[config.mk]
export PLATFORM = ihp-sg13g2
export DESIGN_NAME = ones_pattern_gen
export DESIGN_NICKNAME = d
export VERILOG_FILES = /design/src/rtl/ones_gen_pkg.sv /design/src/rtl/ones_pattern_gen_lsb_index.sv /design/src/rtl/ones_pattern_gen.sv
export SDC_FILE = /design/constraint.sdc
export NUM_CORES = 1
export LEC_CHECK = 0
export BUFFER_PORTS_ARGS = -buffer_cell sg13g2_buf_4
export CORE_UTILIZATION = 35
export CTS_CLUSTER_SIZE = 8
export DETAILED_ROUTE_END_ITERATION = 7
export PLACE_DENSITY = 0.6
export SYNTH_ARGS = -nofsm -noshare
export SYNTH_HDL_FRONTEND = slang
export SYNTH_HIERARCHICAL = 1
export SYNTH_SLANG_ARGS = --single-unit
[constraint.sdc]
create_clock -name clk -period 2.1 [get_ports clk]
set_clock_uncertainty 0.15 [all_clocks]
set_input_delay 0.21 -clock clk [delete_from_list [all_inputs] [get_ports clk]]
set_output_delay 0.21 -clock clk [all_outputs]
set_load 0.05 [all_outputs]
[src/rtl/ones_gen_pkg.sv]
// Shared definitions for the ones-pattern generator: FSM state encoding and a
// ceiling-log2 helper used to size the count input.
package ones_gen_pkg;

   typedef enum logic [1:0] {
      ST_IDLE = 2'd0,
      ST_GEN  = 2'd1,
      ST_DONE = 2'd2
   } state_e;

   // Smallest r with 2**r >= v.
   function automatic int unsigned clog2(input int unsigned v);
      int unsigned r;
      r = 0;
      while ((32'd1 << r) < v) r++;
      return r;
   endfunction

endpackage

[src/rtl/ones_pattern_gen_lsb_index.sv]
// lsb_index: combinational trailing-zero counter. Returns the index of the
// lowest set bit of x, or N when x is zero.
module lsb_index
   import ones_gen_pkg::*;
#(
   parameter int unsigned N  = 9,
   parameter int unsigned CW = clog2(N + 1)
) (
   input  logic [N-1:0]  x,
   output logic [CW-1:0] tz
);

   // Scan from MSB down so the lowest set bit wins.
   always_comb begin
      tz = CW'(N);
      for (int unsigned i = 0; i < N; i++) begin
         if (x[N-1-i]) tz = CW'(N - 1 - i);
      end
   end

endmodule

[src/rtl/ones_pattern_gen.sv]
// ones_pattern_gen: enumerates every N-bit word with exactly k bits set, in
// ascending numeric order, one word per ready/valid handshake.
// Optional build macro POPCOUNT_CHECK_EN adds a sticky chk_err output that
// flags any presented word whose popcount differs from the latched k.
module ones_pattern_gen
   import ones_gen_pkg::*;
#(
   parameter int unsigned N  = 9,
   parameter int unsigned CW = clog2(N + 1)
) (
   input  logic          clk,
   input  logic          rst,
   input  logic          start,
   input  logic [CW-1:0] k,
   output logic          busy,
   output logic          out_valid,
   input  logic          out_ready,
   output logic [N-1:0]  pattern,
   output logic          last,
   output logic          done,
   output logic          err
`ifdef POPCOUNT_CHECK_EN
   ,
   output logic          chk_err
`endif
);

   state_e        state_q, state_d;
   logic [CW-1:0] k_q, k_d;
   logic [N-1:0]  pattern_q, pattern_d;
   logic          err_q, err_d;

   logic [N-1:0]  lsb, sum, next_word;
   logic [CW-1:0] tz;
   logic          k_bad, start_ok, at_last;

   // Lowest k bits set: first word of an enumeration.
   function automatic logic [N-1:0] ones_low(input logic [CW-1:0] cnt);
      logic [N-1:0] m;
      m = '0;
      for (int unsigned i = 0; i < N; i++) begin
         if (i < 32'(cnt)) m[i] = 1'b1;
      end
      return m;
   endfunction

   // Highest k bits set: final word of an enumeration.
   function automatic logic [N-1:0] ones_high(input logic [CW-1:0] cnt);
      logic [N-1:0] m;
      m = '0;
      for (int unsigned i = 0; i < N; i++) begin
         if (i + 32'(cnt) >= N) m[i] = 1'b1;
      end
      return m;
   endfunction

   lsb_index #(
      .N  (N),
      .CW (CW)
   ) u_lsb_index (
      .x  (pattern_q),
      .tz (tz)
   );

   // Next-combination step: move lowest run of ones up, repack the rest at LSBs.
   always_comb begin
      lsb       = pattern_q & (~pattern_q + 1'b1);
      sum       = pattern_q + lsb;
      next_word = sum | (((pattern_q ^ sum) >> 2) >> tz);
      at_last   = (pattern_q == ones_high(k_q));
      k_bad     = (k > CW'(N));
      start_ok  = (state_q == ST_IDLE) && start && !k_bad;
   end

   // Next-state and datapath update; start is only honoured in IDLE.
   always_comb begin
      state_d   = state_q;
      k_d       = k_q;
      pattern_d = pattern_q;
      err_d     = 1'b0;
      unique case (state_q)
         ST_IDLE: begin
            if (start) begin
               if (k_bad) begin
                  err_d = 1'b1;
               end else begin
                  state_d   = ST_GEN;
                  k_d       = k;
                  pattern_d = ones_low(k);
               end
            end
         end
         ST_GEN: begin
            if (out_ready) begin
               if (at_last) state_d = ST_DONE;
               else         pattern_d = next_word;
            end
         end
         ST_DONE: begin
            state_d = ST_IDLE;
         end
         default: begin
            state_d = ST_IDLE;
         end
      endcase
   end

   // State, latched count, current word and error pulse registers.
   always_ff @(posedge clk) begin
      if (rst) begin
         state_q   <= ST_IDLE;
         k_q       <= '0;
         pattern_q <= '0;
         err_q     <= 1'b0;
      end else begin
         state_q   <= state_d;
         k_q       <= k_d;
         pattern_q <= pattern_d;
         err_q     <= err_d;
      end
   end

   // Outputs decode directly from registered state.
   always_comb begin
      busy      = (state_q == ST_GEN);
      out_valid = (state_q == ST_GEN);
      last      = (state_q == ST_GEN) && at_last;
      done      = (state_q == ST_DONE);
      err       = err_q;
      pattern   = pattern_q;
   end

`ifdef POPCOUNT_CHECK_EN
   logic          chk_err_q, chk_err_d;
   logic [CW-1:0] pop;

   // Sticky popcount monitor on presented words; an accepted start clears it.
   always_comb begin
      pop = '0;
      for (int unsigned i = 0; i < N; i++) begin
         pop = pop + CW'(pattern_q[i]);
      end
      chk_err_d = chk_err_q;
      if (start_ok)                                  chk_err_d = 1'b0;
      else if ((state_q == ST_GEN) && (pop != k_q))  chk_err_d = 1'b1;
   end

   // Checker flag register.
   always_ff @(posedge clk) begin
      if (rst) chk_err_q <= 1'b0;
      else     chk_err_q <= chk_err_d;
   end

   assign chk_err = chk_err_q;
`else
   logic unused_start_ok;
   assign unused_start_ok = start_ok;
`endif

endmodule

[ihp-sg13g2_excerpts/config.mk]
# Excerpt of ihp-sg13g2/config.mk
# The design's config.mk overrides what is set with ?=.
export DONT_USE_CELLS += \
sg13g2_lgcp_1 \
sg13g2_sighold \
sg13g2_slgcp_1 \
sg13g2_dfrbp_2
export IO_PLACER_V ?= Metal2
export IO_PLACER_H ?= Metal3
export MIN_ROUTING_LAYER    ?= Metal2
export MAX_ROUTING_LAYER    ?= Metal5
[ihp-sg13g2_excerpts/tech.lef]
# Excerpt of ihp-sg13g2/lef/sg13g2_tech.lef
LAYER Metal2
  TYPE ROUTING ;
  DIRECTION VERTICAL ;
  PITCH 0.48 ;
  WIDTH 0.20 ;
END Metal2
LAYER Metal3
  TYPE ROUTING ;
  DIRECTION HORIZONTAL ;
  PITCH 0.42 ;
  WIDTH 0.20 ;
END Metal3
LAYER Metal4
  TYPE ROUTING ;
  DIRECTION VERTICAL ;
  PITCH 0.48 ;
  WIDTH 0.20 ;
END Metal4
LAYER Metal5
  TYPE ROUTING ;
  DIRECTION HORIZONTAL ;
  PITCH 0.42 ;
  WIDTH 0.20 ;
END Metal5
# Excerpt of ihp-sg13g2/lef/sg13g2_stdcell.lef
SITE CoreSite
  CLASS CORE ;
  SIZE 0.48 BY 3.78 ;
END CoreSite
[ihp-sg13g2_excerpts/setRC.tcl]
# Excerpt of ihp-sg13g2/setRC.tcl
# kohm/um and pF/um, for estimates until the routed wires are extracted.
set_layer_rc -layer Metal2 -resistance 2.53519E-03 -capacitance 1.69121E-04
set_layer_rc -layer Metal3 -resistance 1.54329E-03 -capacitance 1.82832E-04
set_layer_rc -layer Metal4 -resistance 6.31424E-04 -capacitance 1.66454E-04
set_layer_rc -layer Metal5 -resistance 6.84051E-04 -capacitance 8.57431E-05
set_wire_rc -signal -resistance 2.07259E-03 -capacitance 1.73072E-04
set_wire_rc -clock -resistance 2.48603E-03 -capacitance 1.44812E-04
[ihp-sg13g2_excerpts/cells.lib]
/* Excerpt of the cell library that the flow read, with its values unchanged. Cells: for some kinds
   of gate, the type with the most instances after synthesis (run 1). It also covers part of the
   worst setup path after layout (run 1). Some of that path's arcs have their delay table, with only
   the index points near the path's slews and loads. Where several tables fit an arc's edges, the
   slowest sets its delay; tables that set no delay on this path are left out. Further tables are
   examples, with their first few index points only. Other cells, attributes and tables are omitted.
   */
/* ihp-sg13g2/lib/sg13g2_stdcell_typ_1p20V_25C.lib */
library (sg13g2_stdcell_typ_1p20V_25C) {
  delay_model : table_lookup;
  capacitive_load_unit (1,pf);
  leakage_power_unit : "1pW";
  time_unit : "1ns";
  voltage_unit : "1V";
  input_threshold_pct_fall : 50;
  input_threshold_pct_rise : 50;
  nom_temperature : 25;
  nom_voltage : 1.2;
  output_threshold_pct_fall : 50;
  output_threshold_pct_rise : 50;
  slew_lower_threshold_pct_fall : 20;
  slew_lower_threshold_pct_rise : 20;
  slew_upper_threshold_pct_fall : 80;
  slew_upper_threshold_pct_rise : 80;
  operating_conditions (sg13g2_stdcell_typ_1p20V_25C) {
    process : 1;
    temperature : 25;
    voltage : 1.2;
  }
  power_lut_template (POWER_7x7ds1) {
    variable_1 : input_transition_time;
    variable_2 : total_output_net_capacitance;
  }
  lu_table_template (TIMING_DELAY_7x7ds1) {
    variable_1 : input_net_transition;
    variable_2 : total_output_net_capacitance;
  }
  cell (sg13g2_a21oi_1) {
    area : 9.072;
    cell_leakage_power : 114.477;
    pin (Y) {
      direction : "output";
      function : "!((A1*A2)+B1)";
      internal_power () {
        related_pin : "B1";
        rise_power (POWER_7x7ds1) {
          index_1 ("0.0186, 0.0966, 0.174");
          index_2 ("0.001, 0.0234, 0.039");
          values ( \
            "0.00220478, 0.00264468, 0.0026041", \
            "0.00214634, 0.00240001, 0.00244723", \
            "0.00229774, 0.00232475, 0.00238325" \
          );
        }
      }
    }
    pin (A1) {
      direction : "input";
      capacitance : 0.00301392;
    }
    pin (A2) {
      direction : "input";
      capacitance : 0.00304949;
    }
    pin (B1) {
      direction : "input";
      capacitance : 0.00287829;
    }
  }
  cell (sg13g2_a221oi_1) {
    area : 14.5152;
    pin (Y) {
      direction : "output";
      function : "!((A1*A2)+(B1*B2)+C1)";
      timing () {
        related_pin : "B1";
        timing_sense : negative_unate;
        timing_type : combinational;
        when : "(A1 * !A2 * B2 * !C1)";
        cell_rise (TIMING_DELAY_7x7ds1) {
          index_1 ("0.0186, 0.0966");
          index_2 ("0.001, 0.0234");
          values ( \
            "0.0954356, 0.296232", \
            "0.122105, 0.32595" \
          );
        }
      }
    }
    pin (A1) {
      direction : "input";
      capacitance : 0.00296655;
    }
    pin (A2) {
      direction : "input";
      capacitance : 0.00300247;
    }
    pin (B1) {
      direction : "input";
      capacitance : 0.00292453;
    }
    pin (B2) {
      direction : "input";
      capacitance : 0.00302059;
    }
    pin (C1) {
      direction : "input";
      capacitance : 0.0028559;
    }
  }
  cell (sg13g2_dfrbpq_1) {
    area : 48.9888;
    pin (Q) {
      direction : "output";
      function : "IQ";
      timing () {
        related_pin : "CLK";
        timing_sense : non_unate;
        timing_type : rising_edge;
        cell_rise (TIMING_DELAY_7x7ds1) {
          index_1 ("0.0186, 0.0966");
          index_2 ("0.0234, 0.039, 0.0648");
          values ( \
            "0.221556, 0.264872, 0.336742", \
            "0.259702, 0.303134, 0.374646" \
          );
        }
      }
    }
    pin (CLK) {
      direction : "input";
      capacitance : 0.00276968;
    }
    pin (D) {
      direction : "input";
      capacitance : 0.00141962;
    }
    pin (RESET_B) {
      direction : "input";
      capacitance : 0.00508666;
    }
    ff (IQ,IQN) {
      clear : "RESET_B'";
      clocked_on : "CLK";
      next_state : "D";
    }
  }
  cell (sg13g2_inv_1) {
    area : 5.4432;
    pin (Y) {
      direction : "output";
      function : "!(A)";
      timing () {
        related_pin : "A";
        timing_sense : negative_unate;
        timing_type : combinational;
        cell_fall (TIMING_DELAY_7x7ds1) {
          index_1 ("0.0966, 0.174, 0.3294, 0.6408");
          index_2 ("0.0234, 0.039");
          values ( \
            "0.11785, 0.155482", \
            "0.151895, 0.196172", \
            "0.20284, 0.259958", \
            "0.278092, 0.355484" \
          );
        }
      }
    }
    pin (A) {
      direction : "input";
      capacitance : 0.00286745;
    }
  }
  cell (sg13g2_nand2_1) {
    area : 7.2576;
    cell_leakage_power : 81.2456;
    pin (Y) {
      direction : "output";
      function : "!(A*B)";
    }
    pin (A) {
      direction : "input";
      capacitance : 0.00288593;
    }
    pin (B) {
      direction : "input";
      capacitance : 0.00297812;
    }
  }
  cell (sg13g2_nor2_1) {
    area : 7.2576;
    pin (Y) {
      direction : "output";
      function : "!(A+B)";
      timing () {
        related_pin : "B";
        timing_sense : negative_unate;
        timing_type : combinational;
        cell_rise (TIMING_DELAY_7x7ds1) {
          index_1 ("0.0186, 0.0966, 0.174");
          index_2 ("0.001, 0.0234, 0.039");
          values ( \
            "0.0354437, 0.167884, 0.257977", \
            "0.0583183, 0.203188, 0.293381", \
            "0.0706742, 0.236449, 0.327929" \
          );
        }
      }
    }
    pin (A) {
      direction : "input";
      capacitance : 0.00304068;
    }
    pin (B) {
      direction : "input";
      capacitance : 0.00291906;
    }
  }
  cell (sg13g2_nor2b_1) {
    area : 9.072;
    pin (Y) {
      direction : "output";
      function : "!(A+!B_N)";
      timing () {
        related_pin : "A";
        timing_sense : negative_unate;
        timing_type : combinational;
        cell_fall (TIMING_DELAY_7x7ds1) {
          index_1 ("0.174, 0.3294");
          index_2 ("0.001, 0.0234");
          values ( \
            "0.0544813, 0.15415", \
            "0.0687593, 0.205549" \
          );
        }
      }
    }
    pin (A) {
      direction : "input";
      capacitance : 0.00292348;
    }
    pin (B_N) {
      direction : "input";
      capacitance : 0.00226593;
    }
  }
  cell (sg13g2_nor3_1) {
    area : 9.072;
    cell_leakage_power : 95.0841;
    pin (Y) {
      direction : "output";
      function : "!(A+B+C)";
    }
    pin (A) {
      direction : "input";
      capacitance : 0.00301098;
    }
    pin (B) {
      direction : "input";
      capacitance : 0.00302226;
    }
    pin (C) {
      direction : "input";
      capacitance : 0.00289876;
    }
  }
  cell (sg13g2_nor4_1) {
    area : 10.8864;
    pin (Y) {
      direction : "output";
      function : "!(A+B+C+D)";
      timing () {
        related_pin : "B";
        timing_sense : negative_unate;
        timing_type : combinational;
        cell_rise (TIMING_DELAY_7x7ds1) {
          index_1 ("0.0186, 0.0966");
          index_2 ("0.001, 0.0234");
          values ( \
            "0.110973, 0.377816", \
            "0.136035, 0.404107" \
          );
        }
      }
    }
    pin (A) {
      direction : "input";
      capacitance : 0.00298675;
    }
    pin (B) {
      direction : "input";
      capacitance : 0.003003;
    }
    pin (C) {
      direction : "input";
      capacitance : 0.00297233;
    }
    pin (D) {
      direction : "input";
      capacitance : 0.00283259;
    }
  }
  cell (sg13g2_o21ai_1) {
    area : 9.072;
    pin (Y) {
      direction : "output";
      function : "!((A1+A2)*B1)";
      timing () {
        related_pin : "A1";
        timing_sense : negative_unate;
        timing_type : combinational;
        cell_fall (TIMING_DELAY_7x7ds1) {
          index_1 ("0.174, 0.3294");
          index_2 ("0.001, 0.0234");
          values ( \
            "0.089886, 0.206298", \
            "0.11147, 0.254549" \
          );
        }
      }
    }
    pin (A1) {
      direction : "input";
      capacitance : 0.00337155;
    }
    pin (A2) {
      direction : "input";
      capacitance : 0.0033406;
    }
    pin (B1) {
      direction : "input";
      capacitance : 0.00320963;
    }
  }
}
# The excerpt's cells in the synthesized netlist (run 1)
[synth_cell_usage]
columns = ["cell", "n", "total_area_um2"]
rows = [
  ["nand2_1", 26, 188.7],
  ["a21oi_1", 24, 217.7],
  ["nor3_1", 21, 190.5],
  ["o21ai_1", 21, 190.5],
  ["nor2_1", 20, 145.2],
  ["a221oi_1", 17, 246.8],
  ["inv_1", 17, 92.5],
  ["dfrbpq_1", 16, 783.8],
  ["nor2b_1", 15, 136.1],
  ["nor4_1", 4, 43.5],
  ["types not in the excerpt (24)", 99, 1170.1],
  ["all cells", 280, 3405.4],
]

# Worst setup path after layout (run 1), arc by arc
# Extracted parasitics: loads include the wires, and delays are computed at the effective capacitance, not at the whole load.
[layout_path_start]
path_kind = "flip-flop to flip-flop"
launch_clock_arrival_ns = 0.1787
[layout_path_arcs]
columns = ["cell", "arc", "edges", "wire_delay_in_ns", "input_slew_ns", "load_cap_pF", "cell_delay_ns", "t_out_ns"]
rows = [
  ["dfrbpq_1", "CLK->Q", "rise->rise", 0.0000, 0.0356, 0.0476, 0.2965, 0.4752],
  ["o21ai_1", "A1->Y", "rise->fall", 0.0012, 0.1976, 0.0044, 0.1114, 0.5878],
  ["a221oi_1", "B1->Y", "fall->rise", 0.0000, 0.0647, 0.0152, 0.2395, 0.8273],
  ["inv_1", "A->Y", "rise->fall", 0.0002, 0.2476, 0.0236, 0.1766, 1.0040],
  ["nor2_1", "B->Y", "fall->rise", 0.0001, 0.1233, 0.0086, 0.1140, 1.1181],
  ["o21ai_1", "A2->Y", "rise->fall", 0.0001, 0.1008, 0.0038, 0.0768, 1.1950],
  ["a221oi_1", "B1->Y", "fall->rise", 0.0000, 0.0466, 0.0166, 0.2451, 1.4400],
  ["nor2b_1", "A->Y", "rise->fall", 0.0002, 0.2645, 0.0053, 0.0859, 1.5262],
  ["nor4_1", "B->Y", "fall->rise", 0.0000, 0.0626, 0.0058, 0.1820, 1.7083],
  ["nor3_1", "C->Y", "rise->fall", 0.0001, 0.1564, 0.0018, 0.0601, 1.7685],
]
[layout_path_end]
arrival_time_ns = 1.7685
t_required_ns = 2.0089
setup_slack_ns = 0.2404

==> impl_metrics.yaml, run 1 <==
floorplanning:
  rows: 25
  core_um2: 9250
  pin_count: 22
  taps: 0
  die_w_um: 134
  die_h_um: 134
  dieArea_um2: 17900
  start_util_pct: 36.8
placement:
  post-place-ws_ns: 0.275
  gp_congestion: 0.509
  place_area_um2: 3810
  hpwl_um: 6460
  numPortBuffers: 21
synth:
  synth_cells: 280
  yosys_register_bits: 16
  synth_area_per_cell_um2: 12.2
  synth_area_um2: 3410
  seq_area_frac_synth_pct: 23.0
  yosys_warnings: 4
  synthDistinctLibCells: 34
global_route:
  gr-total-overflow: 0
  grt.metal4_usage_pct: 0
  antenna_found_initial: 0
  grt_pass1_vias: 2216
  grt_max_degree: 9
  grt_busiest_layer: "Metal2"
  grt_pass1_wl_um: 13000
  use_metal3_pct: 11.6
  gr-usage-all-layers_pct: 6.34
  grtUsagemetal2_pct: 14.0
timing:
  slew-limit-headroom_pct: 86.5
  worst_pin_slew_ns: 0.339
  tns_ns: 0
  fmax_mhz: 538
  worst_slack_ns: 0.240
  drv_fanout: 0
  final_max_slew_viol_count: 0
  rsz0062_at_grt: "no"
  period_share_pct: 88.6
  setup_viol: 0
  hold_slack_ns: 0.0152
  post-route-min-period_ns: 1.86
  finalHoldViolCount: 0
clock_tree:
  cts_sinks: 16
  cts.clk_slew.worst_paths_ns: 0.04
  cts_tree: "built"
  cts-buffers-inserted: 5
  post-cts-setup-buffers: 0
  cts_buffer_depth: 2
  cts_resized: 0
  htreeDepth: 2
  hold_buffers: 0
  clk_latency_ns: 0.18
  cts-root-buf: "buf_4"
route:
  wirelength_um: 8010
  drtPass1Iterations: 4
  vias: 2153
  drt-initial-drc-count: 122
  vias_per_cell: 6.39
  ant_nets: 0
  wire_per_inst_um: 23.8
  drc: 0
layout:
  antennaDiodeCount: 0
  syn_to_final_growth_pct: 14.1
  design_area_um2: 3890
  layout-drive-gt1-share_pct: 10.4
  layout.cells.most_common_list: "36 x buf_1, 27 x buf_4, 26 x nand2_1"
  final_common_cell: "buf_1"
  nets: 347
  post-route-util_pct: 42.0
worst_setup_path:
  cp.required_ns: 2.01
  end_kind: "flop"
  path_buf_inv: 1
  path_max_fanout: 7
  cpPeakStageDelay_ns: 0.30
  cp-start-kind: "flop"
  crit_family: "compound AO/OA/AOI/OAI gates"
  crit_type: "reg -> reg"
  path_cells: "o21ai_1 -> a221oi_1 -> inv_1 -> nor2_1 -> o21ai_1 -> a221oi_1 -> nor2b_1 -> nor4_1 -> nor3_1"
  cp_slowest_cell: "dfrbpq_1"
  crit_arrival_ns: 1.77
power_and_ir_drop:
  ir_drop_mv: 2.11
  power.density_nw_per_um2: 296
  leakage_nw: 346
status:
  status: "finished clean"
hold_path:
  hp-class: "in -> reg"
job:
  timing.max_cap.violations: 0
-- report_power, final --
part	internal (mW)	switching, mW	total, mW
registers	0.447	0.0317	0.479
clock network	0.0873	0.0744	0.162
logic	0.193	0.315	0.508
total	0.727	0.421	1.15
-- sequential cells by signal (all words and copies together), names as in the netlist --
name and cells:
pattern 9, state_q 2, err 1, k_q 4
-- per-stage QoR --
step / power (mW) / instances
floorplan: 0.861 / 295
global placement: 0.985 / 332
detailed placement: 0.983 / 332
CTS: 1.15 / 337
global route: 1.22 / 337
finish: 1.15 / 337
-- layer usage --
| metal | share of wire (%) | vias up | wire length, µm |
|---|---|---|---|
| Metal1 | - | 1112 | - |
| Metal2 | 46 | 997 | 3650 |
| Metal3 | 51 | 44 | 4120 |
| Metal4 | 3.1 | 0 | 251 |
| Metal5 | 0 | - | 0 |
-- cells in the mapped netlist (all sizes together) --
cell type | count | area share, %
nand2 | 26 | 5.5
a21oi | 25 | 6.8
buf | 21 | 8.3
nor2 | 21 | 4.6
nor3 | 21 | 5.6
o21ai | 21 | 5.6
inv | 19 | 3.1
a221oi | 17 | 7.2
dfrbpq | 16 | 23
nor2b | 15 | 4.0
nand3 | 13 | 3.5
or2 | 9 | 2.4
nand2b | 7 | 1.9
nand4 | 7 | 2.2
nor4 | 7 | 3.2
a22oi | 6 | 1.9
and2 | 6 | 1.7
a21o | 5 | 1.9
mux2 | 5 | 2.7
or3 | 4 | 1.5
and4 | 3 | 1.3
nand3b | 2 | 0.75
and3 | 1 | 0.37
tiehi | 1 | 0.21
xnor2 | 1 | 0.43
xor2 | 1 | 0.43
-- logic make-up after synthesis --
logic type / count (synthesis) / synth area share, %
XOR/XNOR: 2 / 0.852
flip-flops: 16 / 23.0
AND/OR/NAND/NOR: 142 / 38.4
other: 1 / 0.213
AO/OA/AOI/OAI: 74 / 23.4
multiplexers: 5 / 2.66
buffers and inverters: 40 / 11.4
-- layout make-up --
class,count,area [µm²]
clock buffer,5,72.6
fill,619,5370
inverter,19,107
multi-input combinational,223,2230
sequential,16,784
tie,16,116
timing repair buffer,58,581
-- final timing paths --
path | start | slack (ns) | depth (start not counted) | to
setup / recovery | pattern[5]$_SDFFE_PP0P_ | 0.24 | 9 | pattern[4]$_SDFFE_PP0P_
hold / removal | rst | 0.02 | 2 | k_q[2]$_SDFFE_PP0P_
setup reg to reg | pattern[5]$_SDFFE_PP0P_ | 0.24 | 9 | pattern[4]$_SDFFE_PP0P_
hold reg to reg | state_q[1]$_SDFFE_PP0P_ | 0.18 | 1 | err$_SDFF_PP0_
(Power assumes the default switching activity.)
==> run 2, diff against run 1 <==
Settings changed: PLACE_DENSITY 0.6 to 0.51.
==> run 2 against run 1 <==
Flip-flop and latch count unchanged. Cell count unchanged. Register-to-register slack worse by 0.07 ns. Combinational power up 4.7%. Hold slack worse by 0.0016 ns. Setup slack worse by 0.069 ns. Non-clock buffer count unchanged. Die area unchanged. First-iteration DRC count up 4.9%. Clock-buffer cell count unchanged. Critical path type unchanged. Critical endpoint unchanged. Largest cell class unchanged.
==> impl_metrics.yaml, run 2 (synthesis results as in run 1) <==
timing:
  post-route-min-period_ns: 1.93
  final_max_slew_viol_count: 0
  finalHoldViolCount: 0
  fmax_mhz: 519
  rsz0062_at_grt: "no"
  setup_viol: 0
  slew-limit-headroom_pct: 87.5
  tns_ns: 0
  period_share_pct: 91.8
  drv_fanout: 0
  worst_pin_slew_ns: 0.313
layout:
  design_area_um2: 3910
  seq_area_um2: 784
  nets: 347
  syn_to_final_growth_pct: 14.9
  n_fill_cell: 631
  antennaDiodeCount: 0
  multi_input_area_um2: 2230
  final_common_cell: "buf_1"
  largest_register_ffs: 9
  layout-drive-gt1-share_pct: 12.2
  layout.cells.most_common_list: "30 x buf_1, 27 x buf_4, 26 x nand2_1"
global_route:
  grt_pass1_vias: 2209
  grt_max_degree: 9
  gr-usage-all-layers_pct: 6.80
  antenna_found_initial: 0
  gr-total-overflow: 0
  grt_pass1_wl_um: 13700
floorplanning:
  taps: 0
  die_h_um: 134
  rows: 25
  start_util_pct: 36.8
  core_um2: 9250
  dieArea_um2: 17900
  die_w_um: 134
  pin_count: 22
route:
  drtPass1Iterations: 4
  wirelength_um: 8680
  drt-initial-drc-count: 128
  drc: 0
  vias_per_cell: 6.54
  ant_nets: 0
  route.metal3.wl_um: 4370
  wire_per_inst_um: 25.7
  vias: 2205
  route.metal4.wl_um: 199
  metal2_length_um: 4110
worst_setup_path:
  cp-start-kind: "flop"
  path_max_fanout: 8
  crit_type: "reg -> reg"
  crit_arrival_ns: 1.85
  end_kind: "flop"
  reg2regPathDepth: 10
  cp.required_ns: 2.02
status:
  status: "finished clean"
clock_tree:
  cts-buffers-inserted: 5
  cts_buffer_depth: 2
  cts-root-buf: "buf_4"
  cts_sinks: 16
  cts.clk_slew.worst_paths_ns: 0.04
  post-cts-setup-buffers: 0
  cts_tree: "built"
  hold_buffers: 0
  cts_resized: 0
  clk_latency_ns: 0.19
  htreeDepth: 2
placement:
  gp_congestion: 0.534
  hpwl_um: 6960
  numPortBuffers: 21
  place_area_um2: 3830
power_and_ir_drop:
  power.density_nw_per_um2: 301
  leakage_nw: 342
  ir_drop_mv: 2.79
hold_path:
  hold_depth: 2
  hp-class: "in -> reg"
job:
  timing.max_cap.violations: 0
## run 2: power by group
| group | internal [mW] | switching, mW |
|---|---|---|
| Sequential | 0.447 | 0.0280 |
| Clock | 0.0874 | 0.0821 |
| Combinational | 0.199 | 0.332 |
| Total | 0.734 | 0.442 |
## run 2: cell type report
cell class | instances | area share (%)
Clock buffer | 5 | 1.86
Inverter | 19 | 2.74
Multi-Input combinational cell | 223 | 56.9
Sequential cell | 16 | 20.0
Tie cell | 16 | 2.97
Timing Repair Buffer | 58 | 15.5
## run 2: metrics by stage
stage                     power, mW  util (%)  setup WS [ns]  std cells  hold WS, ns
after floorplan               0.861         -          0.400        295        0.116
after detailed placement       1.00      41.4          0.157        331        0.163
after CTS                      1.17      42.2          0.142        336       0.0128
final                          1.18      42.3          0.171        337       0.0136
after global routing           1.25      42.3        0.00210        337       0.0106
after global placement         1.01      41.4          0.131        331        0.168
## run 2: metal layers
metal   GRT usage (%)  up-vias  share of wire [%]
Metal1              -     1121                  -
Metal2           15.3     1039                 47
Metal3           12.2       45                 50
Metal4              0        0                2.3
Metal5              0        -                  0
## run 2: worst paths after layout
check | start | to | slack (ns)
setup / recovery | pattern[6]$_SDFFE_PP0P_ | pattern[4]$_SDFFE_PP0P_ | 0.17
hold / removal | rst | k_q[2]$_SDFFE_PP0P_ | 0.01
setup reg to reg | pattern[6]$_SDFFE_PP0P_ | pattern[4]$_SDFFE_PP0P_ | 0.17
hold reg to reg | state_q[1]$_SDFFE_PP0P_ | err$_SDFF_PP0_ | 0.18
## run 2: critical path: stages, from the launching register on
cell and delay [ns]:
dfrbpq_1 0.24, a21oi_2 0.10, o21ai_1 0.08, a221oi_1 0.22, inv_1 0.19, nor2_1 0.12, o21ai_1 0.08, a221oi_1 0.24
nor2b_1 0.08, nor4_1 0.24, nor3_1 0.08
==> run 3, diff against run 2 <==
Settings changed: SYNTH_HIERARCHICAL 1 to default.
==> run 3 against run 2 <==
Global-route usage decreased by 0.33 points. Register-to-register slack improved by 0.18 ns. Critical path depth decreased by 3. Synthesized area increased by 2.6%. Synthesized cell count decreased by 1.4%. Combinational power increased to 3.0 times the previous value. Clock-buffer cell count unchanged. Sequential power increased by 32%. Highest routed layer unchanged.
==> impl_metrics.yaml, run 3 <==
status:
  status: "finished clean"
floorplanning:
  taps: 0
  rows: 26
  core_um2: 9770
  dieArea_um2: 18200
  pin_count: 22
  start_util_pct: 35.8
  die_w_um: 135
  die_h_um: 135
route:
  vias_per_cell: 6.32
  route.metal4.wl_um: 323
  drc: 0
  drtPass1Iterations: 4
  route.metal3.wl_um: 3850
  vias: 2099
  drt-initial-drc-count: 175
  metal2_length_um: 4250
  wire_per_inst_um: 25.4
  ant_nets: 0
  wirelength_um: 8430
worst_setup_path:
  path_max_fanout: 7
  cp-start-kind: "flop"
  cp.required_ns: 1.74
  end_kind: "output port"
  crit_arrival_ns: 1.43
  crit_type: "reg -> out"
synth:
  yosysTopAreaCell: "dfrbpq_1"
  synth.most_common_cell: "o21ai_1"
  synthDistinctLibCells: 39
  yosys_register_bits: 16
  synth_common_cells: "26 x o21ai_1, 25 x nand2_1, 24 x a21oi_1, 24 x nor2_1"
  synth_cells: 276
  ys.flop_type: "dfrbpq_1"
  synth.area.top_cells: "dfrbpq_1 22%, o21ai_1 6.8%, a21oi_1 6.2%"
  synth_area_um2: 3490
  synth_area_per_cell_um2: 12.7
  yosys_warnings: 1
  yosysTopAreaCellShare_pct: 22.4
  seq_area_frac_synth_pct: 22.4
timing:
  setup_viol: 0
  fmax_mhz: 559
  worst_pin_slew_ns: 0.225
  period_share_pct: 85.2
  tns_ns: 0
  final_max_slew_viol_count: 0
  finalHoldViolCount: 0
  drv_fanout: 0
  rsz0062_at_grt: "no"
  slew-limit-headroom_pct: 91.0
  post-route-min-period_ns: 1.79
clock_tree:
  hold_buffers: 0
  post-cts-setup-buffers: 0
  htreeDepth: 2
  cts.clk_slew.worst_paths_ns: 0.04
  cts_sinks: 16
  clk_latency_ns: 0.19
  cts_resized: 0
  cts_buffer_depth: 2
  cts-root-buf: "buf_4"
  cts_tree: "built"
  cts-buffers-inserted: 5
layout:
  nets: 342
  design_area_um2: 3880
  final_common_cell: "buf_1"
  layout.cells.most_common_list: "36 x buf_1, 26 x o21ai_1, 26 x buf_4"
  layout-drive-gt1-share_pct: 13.3
  multi_input_area_um2: 2270
  syn_to_final_growth_pct: 11.1
  seq_area_um2: 784
  n_fill_cell: 672
  antennaDiodeCount: 0
  largest_register_ffs: 9
power_and_ir_drop:
  power.density_nw_per_um2: 617
  ir_drop_mv: 4.31
  leakage_nw: 375
global_route:
  gr-usage-all-layers_pct: 6.47
  antenna_found_initial: 0
  grt_max_degree: 9
  gr-total-overflow: 0
  grt_pass1_wl_um: 13200
  grt_pass1_vias: 2121
placement:
  hpwl_um: 6870
  numPortBuffers: 21
  gp_congestion: 0.514
  place_area_um2: 3810
job:
  timing.max_cap.violations: 0
hold_path:
  hp-class: "in -> reg"
-- run 3: cell count changes after synthesis, moves of 5 or more --
cell	change
nor3_1	-13
inv_1	-7
a221oi_1	-10
nand2b_1	+6
o21ai_1	+5
-- run 3: routing by layer --
metal	part of all wire (%)	vias up	track usage, %
Metal2	50	958	15.5
Metal1	-	1080	-
Metal3	46	61	10.6
Metal5	0	-	0
Metal4	3.8	0	0.313
-- run 3: cell families (layout without fill, tap and decap cells) --
family                    after synthesis  after routing  synth area share (%)
AOI/OAI and AO/OA                      77             77                  22.8
buffers and inverters                  33             74                  12.5
and+or+nand+nor                       140            140                  37.3
other                                   1             16                 0.208
DFF                                    16             16                  22.4
xor gates and xnor gates                1              1                 0.415
muxes                                   8              8                  4.36
-- run 3: worst max-delay path, cell delays in order, from the launching register on --
cell,delay [ns]
dfrbpq_1,0.24
buf_1,0.12
nor2_1,0.11
a21o_1,0.13
nand4_1,0.14
or2_1,0.13
a221oi_1,0.16
buf_4,0.20
-- run 3: power by group --
group          internal, mW  switching (mW)
sequential            0.533          0.0914
combinational         0.629           0.978
clock                0.0873          0.0768
-- run 3: path summary, 6_finish.rpt --
path	slack [ns]	startpoint	end	cells past startpoint
setup / recovery	0.31	k_q[2]$_SDFFE_PP0P_	last	7
setup reg to reg	0.35	pattern[2]$_SDFFE_PP0P_	pattern[3]$_SDFFE_PP0P_	9
hold reg to reg	0.20	pattern[1]$_SDFFE_PP0P_	pattern[1]$_SDFFE_PP0P_	2
hold / removal	0.03	rst	k_q[3]$_SDFFE_PP0P_	2
-- run 3: layout make-up --
| cell class | instances | area share (%) |
|---|---|---|
| inverters | 11 | 1.68 |
| clock buffers | 5 | 1.87 |
| flip-flops and latches | 16 | 20.2 |
| repair buffers | 58 | 14.8 |
| multi-input cells | 226 | 58.4 |
| tie cells | 16 | 2.99 |
-- run 3: through the flow --
| stage | cells | power, mW | utilization [%] | hold WS (ns) | worst slack [ns] |
|---|---|---|---|---|---|
| 5_1_grt | 332 | 2.57 | 39.7 | 0.0278 | 0.195 |
| 4_1_cts | 332 | 2.39 | 39.7 | 0.0335 | 0.284 |
| 3_3_place_gp | 327 | 2.26 | 39.0 | 0.188 | 0.376 |
| 6_report | 332 | 2.40 | 39.7 | 0.0322 | 0.311 |
| 3_5_place_dp | 327 | 2.22 | 39.0 | 0.192 | 0.355 |
| 2_1_floorplan | 291 | 1.89 | - | 0.169 | 0.319 |
